**src/rtl/riscv_tb_pkg.sv**
```systemverilog
// Shared types and helpers for the commit monitor.
// Monitor state encoding and signature rotate.
package riscv_tb_pkg;

  typedef enum logic [1:0] {
    ST_IDLE    = 2'd0,
    ST_RUN     = 2'd1,
    ST_HALTED  = 2'd2,
    ST_TIMEOUT = 2'd3
  } mon_state_e;

  // Rotate left by one within the low w bits.
  // v must be zero-extended above bit w-1;
  // the caller truncates back to w bits.
  function automatic logic [63:0] rotl1(
    input logic [63:0] v,
    input int unsigned w
  );
    return (v << 1) | (v >> (w - 1));
  endfunction

endpackage

```
**src/rtl/trace_fifo.sv**
```systemverilog
// Show-ahead synchronous FIFO with sync clear.
// Ports: wr_en/wdata push, rd_en/rdata pop, full/empty/count.
module trace_fifo #(
  parameter int WIDTH = 64,
  parameter int DEPTH = 16,
  parameter int CW    = $clog2(DEPTH) + 1
) (
  input  logic             clk,
  input  logic             rst_n,
  input  logic             clr,
  input  logic             wr_en,
  input  logic [WIDTH-1:0] wdata,
  input  logic             rd_en,
  output logic [WIDTH-1:0] rdata,
  output logic             full,
  output logic             empty,
  output logic [CW-1:0]    count
);

  localparam int AW = $clog2(DEPTH);

  logic [WIDTH-1:0] mem [DEPTH];
  logic [AW-1:0]    wp_q, wp_d;
  logic [AW-1:0]    rp_q, rp_d;
  logic [CW-1:0]    cnt_q, cnt_d;
  logic             push, pop;

  assign full  = (cnt_q == CW'(DEPTH));
  assign empty = (cnt_q == '0);
  assign count = cnt_q;
  assign rdata = mem[rp_q];

  // Full implies non-empty, so a pop frees the slot.
  assign pop  = !clr && rd_en && !empty;
  assign push = !clr && wr_en && (!full || pop);

  always_comb begin
    wp_d  = wp_q;
    rp_d  = rp_q;
    cnt_d = cnt_q;
    if (clr) begin
      wp_d  = '0;
      rp_d  = '0;
      cnt_d = '0;
    end else begin
      if (push) wp_d = wp_q + 1'b1;
      if (pop)  rp_d = rp_q + 1'b1;
      unique case (1'b1)
        push && !pop: cnt_d = cnt_q + 1'b1;
        pop && !push: cnt_d = cnt_q - 1'b1;
        default:      cnt_d = cnt_q;
      endcase
    end
  end

  always_ff @(posedge clk or negedge rst_n) begin
    if (!rst_n) begin
      wp_q  <= '0;
      rp_q  <= '0;
      cnt_q <= '0;
    end else begin
      wp_q  <= wp_d;
      rp_q  <= rp_d;
      cnt_q <= cnt_d;
    end
  end

  always_ff @(posedge clk) begin
    if (push) mem[wp_q] <= wdata;
  end

endmodule

```
**src/rtl/riscv_commit_monitor.sv**
```systemverilog
// Commit-stream monitor: trace FIFO, signature, halt/timeout.
// Ports: cm_* commit in, rd_* drain, status/counters out.
module riscv_commit_monitor
  import riscv_tb_pkg::*;
#(
  parameter int XLEN        = 32,
  parameter int DEPTH       = 16,
  parameter int TIMEOUT     = 1024,
  parameter int HALT_REPEAT = 4
) (
  input  logic                     clk,
  input  logic                     rst_n,
  input  logic                     start,
  input  logic                     cm_valid,
  input  logic [XLEN-1:0]          cm_pc,
  input  logic [XLEN-1:0]          cm_result,
  input  logic [XLEN-1:0]          exp_sig,
  input  logic                     rd_en,
  output logic [XLEN-1:0]          rd_pc,
  output logic [XLEN-1:0]          rd_result,
  output logic                     empty,
  output logic [$clog2(DEPTH):0]   count,
  output logic                     overflow,
  output logic [XLEN-1:0]          signature,
  output logic [31:0]              cycle_cnt,
  output logic [31:0]              commit_cnt,
  output logic [1:0]               state,
  output logic                     done,
  output logic                     pass
);

  localparam int CW = $clog2(DEPTH) + 1;
  localparam logic [31:0] TO_LAST = 32'(TIMEOUT - 1);
  localparam logic [31:0] HR      = 32'(HALT_REPEAT);

  mon_state_e      state_q, state_d;
  logic [XLEN-1:0] sig_q, sig_d;
  logic [31:0]     cyc_q, cyc_d;
  logic [31:0]     cmt_q, cmt_d;
  logic            ovf_q, ovf_d;
  logic [31:0]     rep_q, rep_d;
  logic [XLEN-1:0] last_pc_q, last_pc_d;
  logic            lpv_q, lpv_d;

  logic            commit;
  logic            f_full;
  logic [2*XLEN-1:0] f_rdata;

  assign commit = !start && (state_q == ST_RUN) && cm_valid;

  trace_fifo #(
    .WIDTH (2 * XLEN),
    .DEPTH (DEPTH),
    .CW    (CW)
  ) u_fifo (
    .clk   (clk),
    .rst_n (rst_n),
    .clr   (start),
    .wr_en (commit),
    .wdata ({cm_pc, cm_result}),
    .rd_en (rd_en),
    .rdata (f_rdata),
    .full  (f_full),
    .empty (empty),
    .count (count)
  );

  always_comb begin
    state_d   = state_q;
    sig_d     = sig_q;
    cyc_d     = cyc_q;
    cmt_d     = cmt_q;
    ovf_d     = ovf_q;
    rep_d     = rep_q;
    last_pc_d = last_pc_q;
    lpv_d     = lpv_q;
    if (start) begin
      state_d   = ST_RUN;
      sig_d     = '0;
      cyc_d     = '0;
      cmt_d     = '0;
      ovf_d     = 1'b0;
      rep_d     = '0;
      last_pc_d = '0;
      lpv_d     = 1'b0;
    end else if (state_q == ST_RUN) begin
      // Counter holds on the timeout edge.
      if (cyc_q != TO_LAST && cyc_q != '1)
        cyc_d = cyc_q + 1'b1;
      if (cm_valid) begin
        cmt_d = cmt_q + 1'b1;
        sig_d = XLEN'(rotl1(64'(sig_q), XLEN))
              ^ cm_pc ^ cm_result;
        rep_d = (lpv_q && cm_pc == last_pc_q)
              ? rep_q + 1'b1 : 32'd1;
        last_pc_d = cm_pc;
        lpv_d     = 1'b1;
        if (f_full && !rd_en) ovf_d = 1'b1;
      end
      unique case (1'b1)
        cm_valid && rep_d == HR: state_d = ST_HALTED;
        cyc_q == TO_LAST:        state_d = ST_TIMEOUT;
        default:                 state_d = ST_RUN;
      endcase
    end
  end

  always_ff @(posedge clk or negedge rst_n) begin
    if (!rst_n) begin
      state_q   <= ST_IDLE;
      sig_q     <= '0;
      cyc_q     <= '0;
      cmt_q     <= '0;
      ovf_q     <= 1'b0;
      rep_q     <= '0;
      last_pc_q <= '0;
      lpv_q     <= 1'b0;
    end else begin
      state_q   <= state_d;
      sig_q     <= sig_d;
      cyc_q     <= cyc_d;
      cmt_q     <= cmt_d;
      ovf_q     <= ovf_d;
      rep_q     <= rep_d;
      last_pc_q <= last_pc_d;
      lpv_q     <= lpv_d;
    end
  end

  assign rd_pc      = f_rdata[2*XLEN-1:XLEN];
  assign rd_result  = f_rdata[XLEN-1:0];
  assign overflow   = ovf_q;
  assign signature  = sig_q;
  assign cycle_cnt  = cyc_q;
  assign commit_cnt = cmt_q;
  assign state      = state_q;
  assign done       = (state_q == ST_HALTED)
                   || (state_q == ST_TIMEOUT);
  assign pass       = (state_q == ST_HALTED)
                   && (sig_q == exp_sig);

endmodule

```
**config.mk**
```make
export PLATFORM = ihp-sg13g2
export DESIGN_NAME = riscv_commit_monitor
export DESIGN_NICKNAME = d
export VERILOG_FILES = /design/src/rtl/riscv_tb_pkg.sv /design/src/rtl/trace_fifo.sv /design/src/rtl/riscv_commit_monitor.sv
export SDC_FILE = /design/constraint.sdc
export NUM_CORES = 1
export LEC_CHECK = 0
export BUFFER_PORTS_ARGS = -buffer_cell sg13g2_buf_4
export CAP_MARGIN = 5
export CORE_MARGIN = 20
export CORE_UTILIZATION = 53
export DETAILED_ROUTE_END_ITERATION = 10
export PLACE_DENSITY = 0.73
export SKIP_LAST_GASP = 1
export SLEW_MARGIN = 40
export SYNTH_ARGS = -nofsm -noshare
export SYNTH_HDL_FRONTEND = slang
export SYNTH_SLANG_ARGS = --single-unit
```
**constraint.sdc**
```tcl
create_clock -name clk -period 3.1 [get_ports clk]
set_input_delay 0.31 -clock clk [delete_from_list [all_inputs] [get_ports clk]]
set_output_delay 0.31 -clock clk [all_outputs]
set_load 0.05 [all_outputs]
```
# After elaboration in Yosys (flattened, before gate mapping)

Memory sizes are Yosys's and may differ from the RTL's.
Cells that the tools add are included.
W data, S select, Z words.

Order comparisons: 0
Bitwise operators: 3
Div/mod/pow operators: 0
Muxes and demuxes: 36
Reduce and logical (&&, ||, !) cells: 32
Equal/unequal tests: 10
Multiply operators: 0
Add/sub/neg operators: 7
Shift operators: 0

Operators by type and width:

| kind                    | count |
|---|---|
| $mux W32                | 18 |
| $add A32 B1 Y32 const B | 3 |
| $eq A32 B32 Y1          | 2 |
| $xor A32 B32 Y32        | 2 |
| $eq A32 B10 Y1 const B  | 1 |
| $eq A32 B3 Y1 const B   | 1 |
| $ne A32 B10 Y1 const B  | 1 |
| $ne A32 B32 Y1 const B  | 1 |
| $or A32 B1 Y32          | 1 |
| $mux W4                 | 4 |
| $logic_and A1 B1 Y1     | 13 |
| $reduce_bool A2 Y1      | 6 |
| $pmux W5 S2             | 1 |
| $mux W1                 | 9 |
| $add A4 B1 Y4 const B   | 2 |
| $logic_not A1 Y1        | 6 |
| $add A5 B1 Y5 const B   | 1 |
| $eq A5 B5 Y1 const B    | 1 |
| $logic_not A5 Y1        | 1 |
| $mux W5                 | 1 |
| $sub A5 B1 Y5 const B   | 1 |
| $eq A2 B2 Y1 const B    | 2 |
| $mux W2                 | 2 |
| $pmux W2 S2             | 1 |
| 5 further kinds         | 7 |

Bits of input ports: 101
Memories: 1
Bits in registers: 177
Word-level logic and storage cells: 100
Bits in writable memories: 1024
Bits in latches: 0
Memory bits (read-only): 0

Memory list:

| name       | words | bits a word | read ports | clocked after memory_dff | wr ports | line             | RTL |
|---|---|---|---|---|---|---|---|
| u_fifo.mem | 16    | 64          | 1          | 0                        | 1        | trace_fifo.sv:22 | `logic [WIDTH-1:0] mem [DEPTH];` |

# Depth between registers and ports, before layout

Gate-level depths: netlist of the first run.

Depth after elaboration: 11
Depth in mapped cells: 13
Mapped depth without buffers: 7

# Cells and area by module

A second synthesis of the first run with hierarchy kept.

Cells, all modules: 3952
Area, all modules: 104236.5 um2

By module, submodules not included:

| module               | seq. area each (um2) | cells each | instances | area each (um2) |
|---|---|---|---|---|
| trace_fifo           | 50801.4              | 2878       | 1         | 87178.0 |
| riscv_commit_monitor | 8034.2               | 1074       | 1         | 17058.5 |

# Least setup slack after synthesis of the first run

OpenSTA, ideal clock, no wires.

Path kind: register -> output
Start point: register sig_q[2] (netlist: signature[2])
End point: output port pass
Cell stages (with the launch flop): 6
Slack: 1.251 ns
Required time: 2.790 ns
Path buffers: 0
Arrival: 1.539 ns
Cell sequence: dfrbpq_1 xor2_1 nor4_1 and4_1 nand4_1 nor4_1

Longest elaborated chain between the ends: 2

RTL lines:

| element                | line                        | RTL |
|---|---|---|
| start, declared        | riscv_commit_monitor.sv:37  | `logic [XLEN-1:0] sig_q, sig_d;` |
| start signal, assigned | riscv_commit_monitor.sv:120 | `sig_q <= sig_d;` |
| $eq A32 B32 Y1         | riscv_commit_monitor.sv:140 | `&& (sig_q == exp_sig);` |
| $logic_and A1 B1 Y1    | riscv_commit_monitor.sv:140 |  |
| end, declared          | riscv_commit_monitor.sv:29  | `output logic pass` |

No other way between the ends.

# Worst setup path in the final report of the first run

Start point: register u_fifo.rp_q[2]
End point: output port rd_pc[26]

Longest elaborated chain between the ends: 1

RTL lines:

| element                | line                       | RTL |
|---|---|---|
| start, declared        | trace_fifo.sv:24           | `logic [AW-1:0] rp_q, rp_d;` |
| start signal, assigned | trace_fifo.sv:63           | `rp_q <= rp_d;` |
| $mem_v2 Z16 W64        | --                         |  |
| end, declared          | riscv_commit_monitor.sv:19 | `output logic [XLEN-1:0] rd_pc,` |

No other way between the ends.

==> results_dict.tcl, run 1 <==
set metrics [dict create \
    maxCapViolations 0 \
    num_antenna_cells 0 \
    drtPass1Iterations 5 \
    drv_fanout 1 \
    drc 0 \
    start_kind "flip-flop" \
    clock_sinks 1201 \
    clkLatencyLatePin_ns 0.42 \
    routed_wl_um 218100 \
    ctsLongestPathBuffers 4 \
    multi_input_area_mm2 0.04102 \
    post-route-period-util_pct 89.57 \
    postSynthAreaPerCell_um2 25.71 \
    dp_slack_ns 0.4134 \
    globalRouteTotalUtil_pct 11.65 \
    grt_antenna_before_repair 0 \
    worst-setup-path-type "reg -> out" \
    max_freq_mhz 360.1 \
    grt_first_pass_wirelength_um 316100 \
    grt.metal3_usage_pct 20.97 \
    ys_types 40 \
    hpwl_um 164800 \
    cp_max_fo 8 \
    fin_ws_ns 0.3232 \
    reg2reg_from "last_pc_q[9]$_DFFE_PN0P_" \
    violations "max-fanout violations" \
    detail-route-antenna-nets 0 \
    grt_max_degree 17 \
    rsz0062_at_grt "no" \
    mostFrequentLayoutCells "1,201 x dfrbpq_1, 1,087 x mux2_1, 1,024 x tiehi, 487 x buf_1" \
    vias 35510 \
    drtIter0Drc 1531 \
    layout_commonest_cell "dfrbpq_1" \
    overflow 0 \
    ys_seq_area_share_pct 55.35 \
    drive_gt1_share_pct 10.43 \
    leakage_nw 5461 \
    grt-busiest-layer "Metal2" \
    grt_pass1_vias 38690 \
    start_util_pct 53.73 \
    ys_seq_elements 1201 \
    yosysWarningCount 1 \
    fin_skew_ns 0.01204 \
    hold_path_class "in -> reg" \
    cts_tree "done" \
    core_mm2 0.1978 \
    root_buffer "buf_16" \
    end_kind "primary output" \
    cp.arrival_ns 2.47 \
    synthCells 4135 \
    cts_buffers 200 \
    period_needed_ns 2.777 \
    p_per_area_mw_per_mm2 350.0 \
    syn_to_final_growth_pct 17.89 \
    die-area_mm2 0.2380 \
    critPathLaunch "u_fifo.rp_q[2]$_DFFE_PN0P_" \
    regToRegEndpoint "rep_q[4]$_DFFE_PN0P_" \
    gp_congestion 0.5635 \
    r2r_slack_ns 0.61 \
    setup_viol 0 \
    setup_tns_ns 0 \
    hold_viol 0 \
    num_tap_cells 0 \
    outcome "finished, violations left" \
    io_pins 272 \
    die_w_um 487.9 \
    tightest_slew_ns 0.6429 \
    relSlewSlack_pct 74.36 \
    r2r_cells 8 \
    seqCellArea_mm2 0.05884 \
    drv_slew 0 \
    vias_per_cell 6.228 \
    irDropWorstVdd_mv 9.358 \
    metal4_usage_pct 0.04701 \
    routedWlPerCell_um 38.25 \
    io_buffers 271 \
    synth-main-ff-cell "dfrbpq_1" \
    clk_pin_slew_ns 0.03 \
    final_nets 5794 \
    rows 117 \
    use_metal2_pct 25.91 \
    cts_max_level 5 \
    die_height_um 487.9 \
    crit_required_ns 2.79 \
    synth_area_mm2 0.1063 \
    critical_path.endpoint "rd_pc[26]" \
    fillCellCount 8785 \
]
[sequential cells by signal, summed over array words and instances, names as in the netlist]
| signal | count |
|---|---|
| state | 2 |
| cycle_cnt | 32 |
| commit_cnt | 32 |
| overflow | 1 |
| lpv_q | 1 |
| u_fifo.rp_q | 4 |
| u_fifo.mem | 1024 |
| u_fifo.wp_q | 4 |
| rep_q | 32 |
| u_fifo.count | 5 |
| last_pc_q | 32 |
| signature | 32 |
[layer usage]
layer   vias up  wire length [um]  part of all wire [%]
Metal2    16840            107200                    49
Metal1    18190                 -                     -
Metal4        5              3374                   1.5
Metal3      480            107400                    49
Metal5        -               180                 0.083
[power breakdown]
part           switching [mW]  internal (mW)
Combinational            3.11           3.48
Sequential              0.396           22.2
Clock                    4.82           9.85
Total                    8.33           35.5
[cell families (layout without fill, tap and decap cells)]
kind of cell | count (synthesis) | count (layout) | synth area share (%)
xor gates and xnor gates | 201 | 201 | 2.745
and+or+nand+nor | 616 | 616 | 5.264
muxes | 1365 | 1365 | 28.52
buffers and inverters | 536 | 1080 | 6.057
DFF | 1201 | 1201 | 55.35
AOI/OAI and AO/OA | 215 | 215 | 2.064
other | 1 | 1024 | 0.006827
[through the flow]
stage / total power [mW] / area (um2) / utilization, % / instances / hold slack (ns)
floorplan: 27.46 / 113700 / - / 5158 / 0.2740
global placement: 29.31 / 115800 / 58.50 / 5488 / 0.2774
detailed placement: 29.37 / 115800 / 58.51 / 5489 / 0.2831
CTS: 43.95 / 125300 / 63.34 / 5702 / 0.01257
global route: 44.89 / 125300 / 63.34 / 5702 / 0.005511
finish: 43.86 / 125300 / 63.34 / 5702 / 0.09923
[worst max-delay path, stage by stage (launching register included)]
cell      delay (ns)
dfrbpq_1        0.39
buf_1           0.34
buf_1           0.28
buf_1           0.33
mux4_1          0.32
o21ai_1         0.11
a21oi_1         0.10
buf_4           0.17
[how the worst min path moves through the flow]
| stage | start | endpoint | slack [ns] | cells after the start |
|---|---|---|---|---|
| 6_report | cm_pc[30] | last_pc_q[30]$_DFFE_PN0P_ | 0.1 | 3 |
| 5_1_grt | cm_result[8] | u_fifo.mem[2][8]$_DFFE_PP_ | 0.006 | 2 |
| 4_1_cts | cm_result[31] | u_fifo.mem[0][31]$_DFFE_PP_ | 0.01 | 2 |
| 3_5_place_dp | overflow$_DFFE_PN0P_ | overflow$_DFFE_PN0P_ | 0.28 | 2 |
| 3_3_place_gp | overflow$_DFFE_PN0P_ | overflow$_DFFE_PN0P_ | 0.28 | 2 |
| 2_1_floorplan | lpv_q$_DFFE_PN0P_ | lpv_q$_DFFE_PN0P_ | 0.27 | 2 |
[synthesized netlist by cell type, types with 35 or more instances]
cell type,number,area [um2]
buf_4,60,870.9
nor2_1,120,870.9
dfrbpq_1,1201,58840
buf_2,66,598.8
a22oi_1,39,423.1
buf_8,119,2807
nand3_1,42,381.0
o21ai_1,42,381.0
nand2_1,202,1466
a21oi_1,94,852.8
xnor2_1,132,1916
inv_1,35,190.5
buf_1,252,1829
mux2_1,1087,19720
nand4_1,53,577.0
mux4_1,278,10590
xor2_1,69,1002
[cell type report]
class                      count  area share (%)
sequential                  1201           46.95
multi-input combinational   2397           32.73
clock buffer                 210           7.601
timing repair buffer         833           6.625
tie                         1024           5.930
inverter                      36          0.1578
clock inverter                 1        0.004343
[timing repair]
item	4_1_cts	5_1_grt
setup endpoints to repair	0	0
hold buffers	2	0
hold endpoints to repair	3	0
setup buffers	0	0
resized for setup	0	0
Note: power is estimated with default switching activity, not from simulation.
==> run 2, diff against run 1 <==
--- a/config.mk
+++ b/config.mk
@@ -10,6 +10,7 @@
 export CORE_MARGIN = 20
 export CORE_UTILIZATION = 53
 export DETAILED_ROUTE_END_ITERATION = 10
+export GPL_TIMING_DRIVEN = 0
 export PLACE_DENSITY = 0.73
 export SKIP_LAST_GASP = 1
 export SLEW_MARGIN = 40
==> results_dict.tcl, run 2 (synthesis gave the netlist of run 1 again) <==
set metrics [dict create \
    drv_fanout 1 \
    drv_slew 0 \
    die-area_mm2 0.2380 \
    cp_max_fo 8 \
    grt_pass1_vias 39870 \
    routed_wl_um 266000 \
    gp_congestion 0.5625 \
    cts_tree "done" \
    overflow 0 \
    ctsLongestPathBuffers 4 \
    rows 117 \
    start_kind "flip-flop" \
    post-route-period-util_pct 95.50 \
    setup_viol 0 \
    io_buffers 205 \
    num_tap_cells 0 \
    final_cells 5952 \
    dp.cells 5734 \
    io_pins 272 \
    vias 38530 \
    outcome "finished, violations left" \
    die_height_um 487.9 \
    clkLatencyLatePin_ns 0.42 \
    max_freq_mhz 337.8 \
    drtIter0Drc 2710 \
    violations "max-fanout violations" \
    p_per_area_mw_per_mm2 345.8 \
    root_buffer "buf_16" \
    die_w_um 487.9 \
    drtPass1Iterations 5 \
    clk_pin_slew_ns 0.02 \
    final_nets 6044 \
    hold_path_class "in -> reg" \
    core_mm2 0.1978 \
    cp.arrival_ns 3.25 \
    cts_buffers 200 \
    period_needed_ns 2.961 \
    grt_first_pass_wirelength_um 366800 \
    largest_reg_flops 1024 \
    maxCapViolations 0 \
    routedWlPerCell_um 44.70 \
    power_mw 44.68 \
    leakage_nw 5302 \
    fin_skew_ns 0.01085 \
    worst-setup-path-type "reg -> reg" \
    hold_depth 2 \
    layout_commonest_cell "dfrbpq_1" \
    grt_max_degree 17 \
    cts_setup_buffers 0 \
    vias_per_cell 6.474 \
    irDropWorstVdd_mv 6.121 \
    hold_slack_ns 0.09052 \
    top_register "u_fifo.mem" \
    r2r_cells 13 \
    grt_antenna_before_repair 4 \
    drc 0 \
    crit_required_ns 3.39 \
    hold_viol 0 \
    globalRouteTotalUtil_pct 14.15 \
    clock_sinks 1201 \
    detail-route-antenna-nets 0 \
    num_antenna_cells 0 \
    end_kind "flip-flop" \
    rsz0062_at_grt "no" \
    tightest_slew_ns 0.9147 \
    syn_to_final_growth_pct 21.53 \
    hpwl_um 206100 \
    cts_max_level 5 \
    relSlewSlack_pct 63.52 \
    mostFrequentLayoutCells "1,199 x dfrbpq_1, 1,087 x mux2_1, 1,024 x tiehi, 596 x buf_1, 278 x mux4_1" \
    drive_gt1_share_pct 12.38 \
    start_util_pct 53.73 \
]
-- run 2: cell count changes in the layout (fill, tap and decap cells not counted), sizes merged --
cell         delta
buf           +245
dlygate4sd3     +5
-- run 2: area by class of cell --
type	count	area (um2)
timing repair buffer	583	5884
buffer	500	6258
multi-input combinational	2397	41050
clock buffer	210	9526
clock inverter	1	5.443
fill	8643	68660
inverter	36	199.6
tie	1024	7432
sequential	1201	58840
-- run 2: critical path, cell delays in order (launching register included) --
cell      delay (ns)
dfrbpq_1        0.21
buf_8           0.10
nand3b_1        0.10
buf_4           0.11
nand2b_2        0.18
nor2_2          0.22
nand3b_1        0.12
buf_2           0.14
nor3_2          0.17
buf_8           0.15
buf_1           0.46
buf_8           0.22
buf_1           0.39
mux2_1          0.26
-- run 2: path summary, 6_finish.rpt --
check,from,slack (ns),to
worst max-delay path,state[1]$_DFFE_PN0P_,0.14,u_fifo.mem[2][49]$_DFFE_PP_
max in group asynchronous,rst_n,1.68,commit_cnt[9]$_DFFE_PN0P_
worst min-delay path,cm_pc[22],0.09,u_fifo.mem[15][54]$_DFFE_PP_
worst max register to register,state[1]$_DFFE_PN0P_,0.14,u_fifo.mem[2][49]$_DFFE_PP_
worst min register to register,lpv_q$_DFFE_PN0P_,0.30,lpv_q$_DFFE_PN0P_
min in group asynchronous,rst_n,0.37,signature[20]$_DFFE_PN0P_
-- run 2: metal layers --
layer	wire length [um]	up-vias	GRT usage (%)
Metal5	1115	-	0.1635
Metal4	9427	48	0.4440
Metal3	128300	1124	24.81
Metal2	127200	18650	31.78
Metal1	-	18710	-
-- run 2: power breakdown --
part | switching [mW] | internal [mW]
clock network | 4.95 | 9.85
registers | 0.375 | 22.2
logic | 3.69 | 3.60
-- run 2: timing repair --
action,CTS,global route
hold buffers,3,4
gates resized for setup,25,20
endpoints found under the setup margin,64,42
endpoints found under the hold margin,4,4
pin swaps,1,3
gates cloned,0,0
-- run 2: per-stage QoR --
stage,util [%],setup slack [ns],TNS [ns],area [um2]
after floorplan,-,1.251,0,113700
after global placement,58.99,0.3730,0,116700
after detailed placement,60.35,-0.5519,-18.84,119400
after CTS,65.23,-0.01768,-0.01937,129100
after global routing,65.30,0.0003675,0,129200
final,65.30,0.1395,0,129200
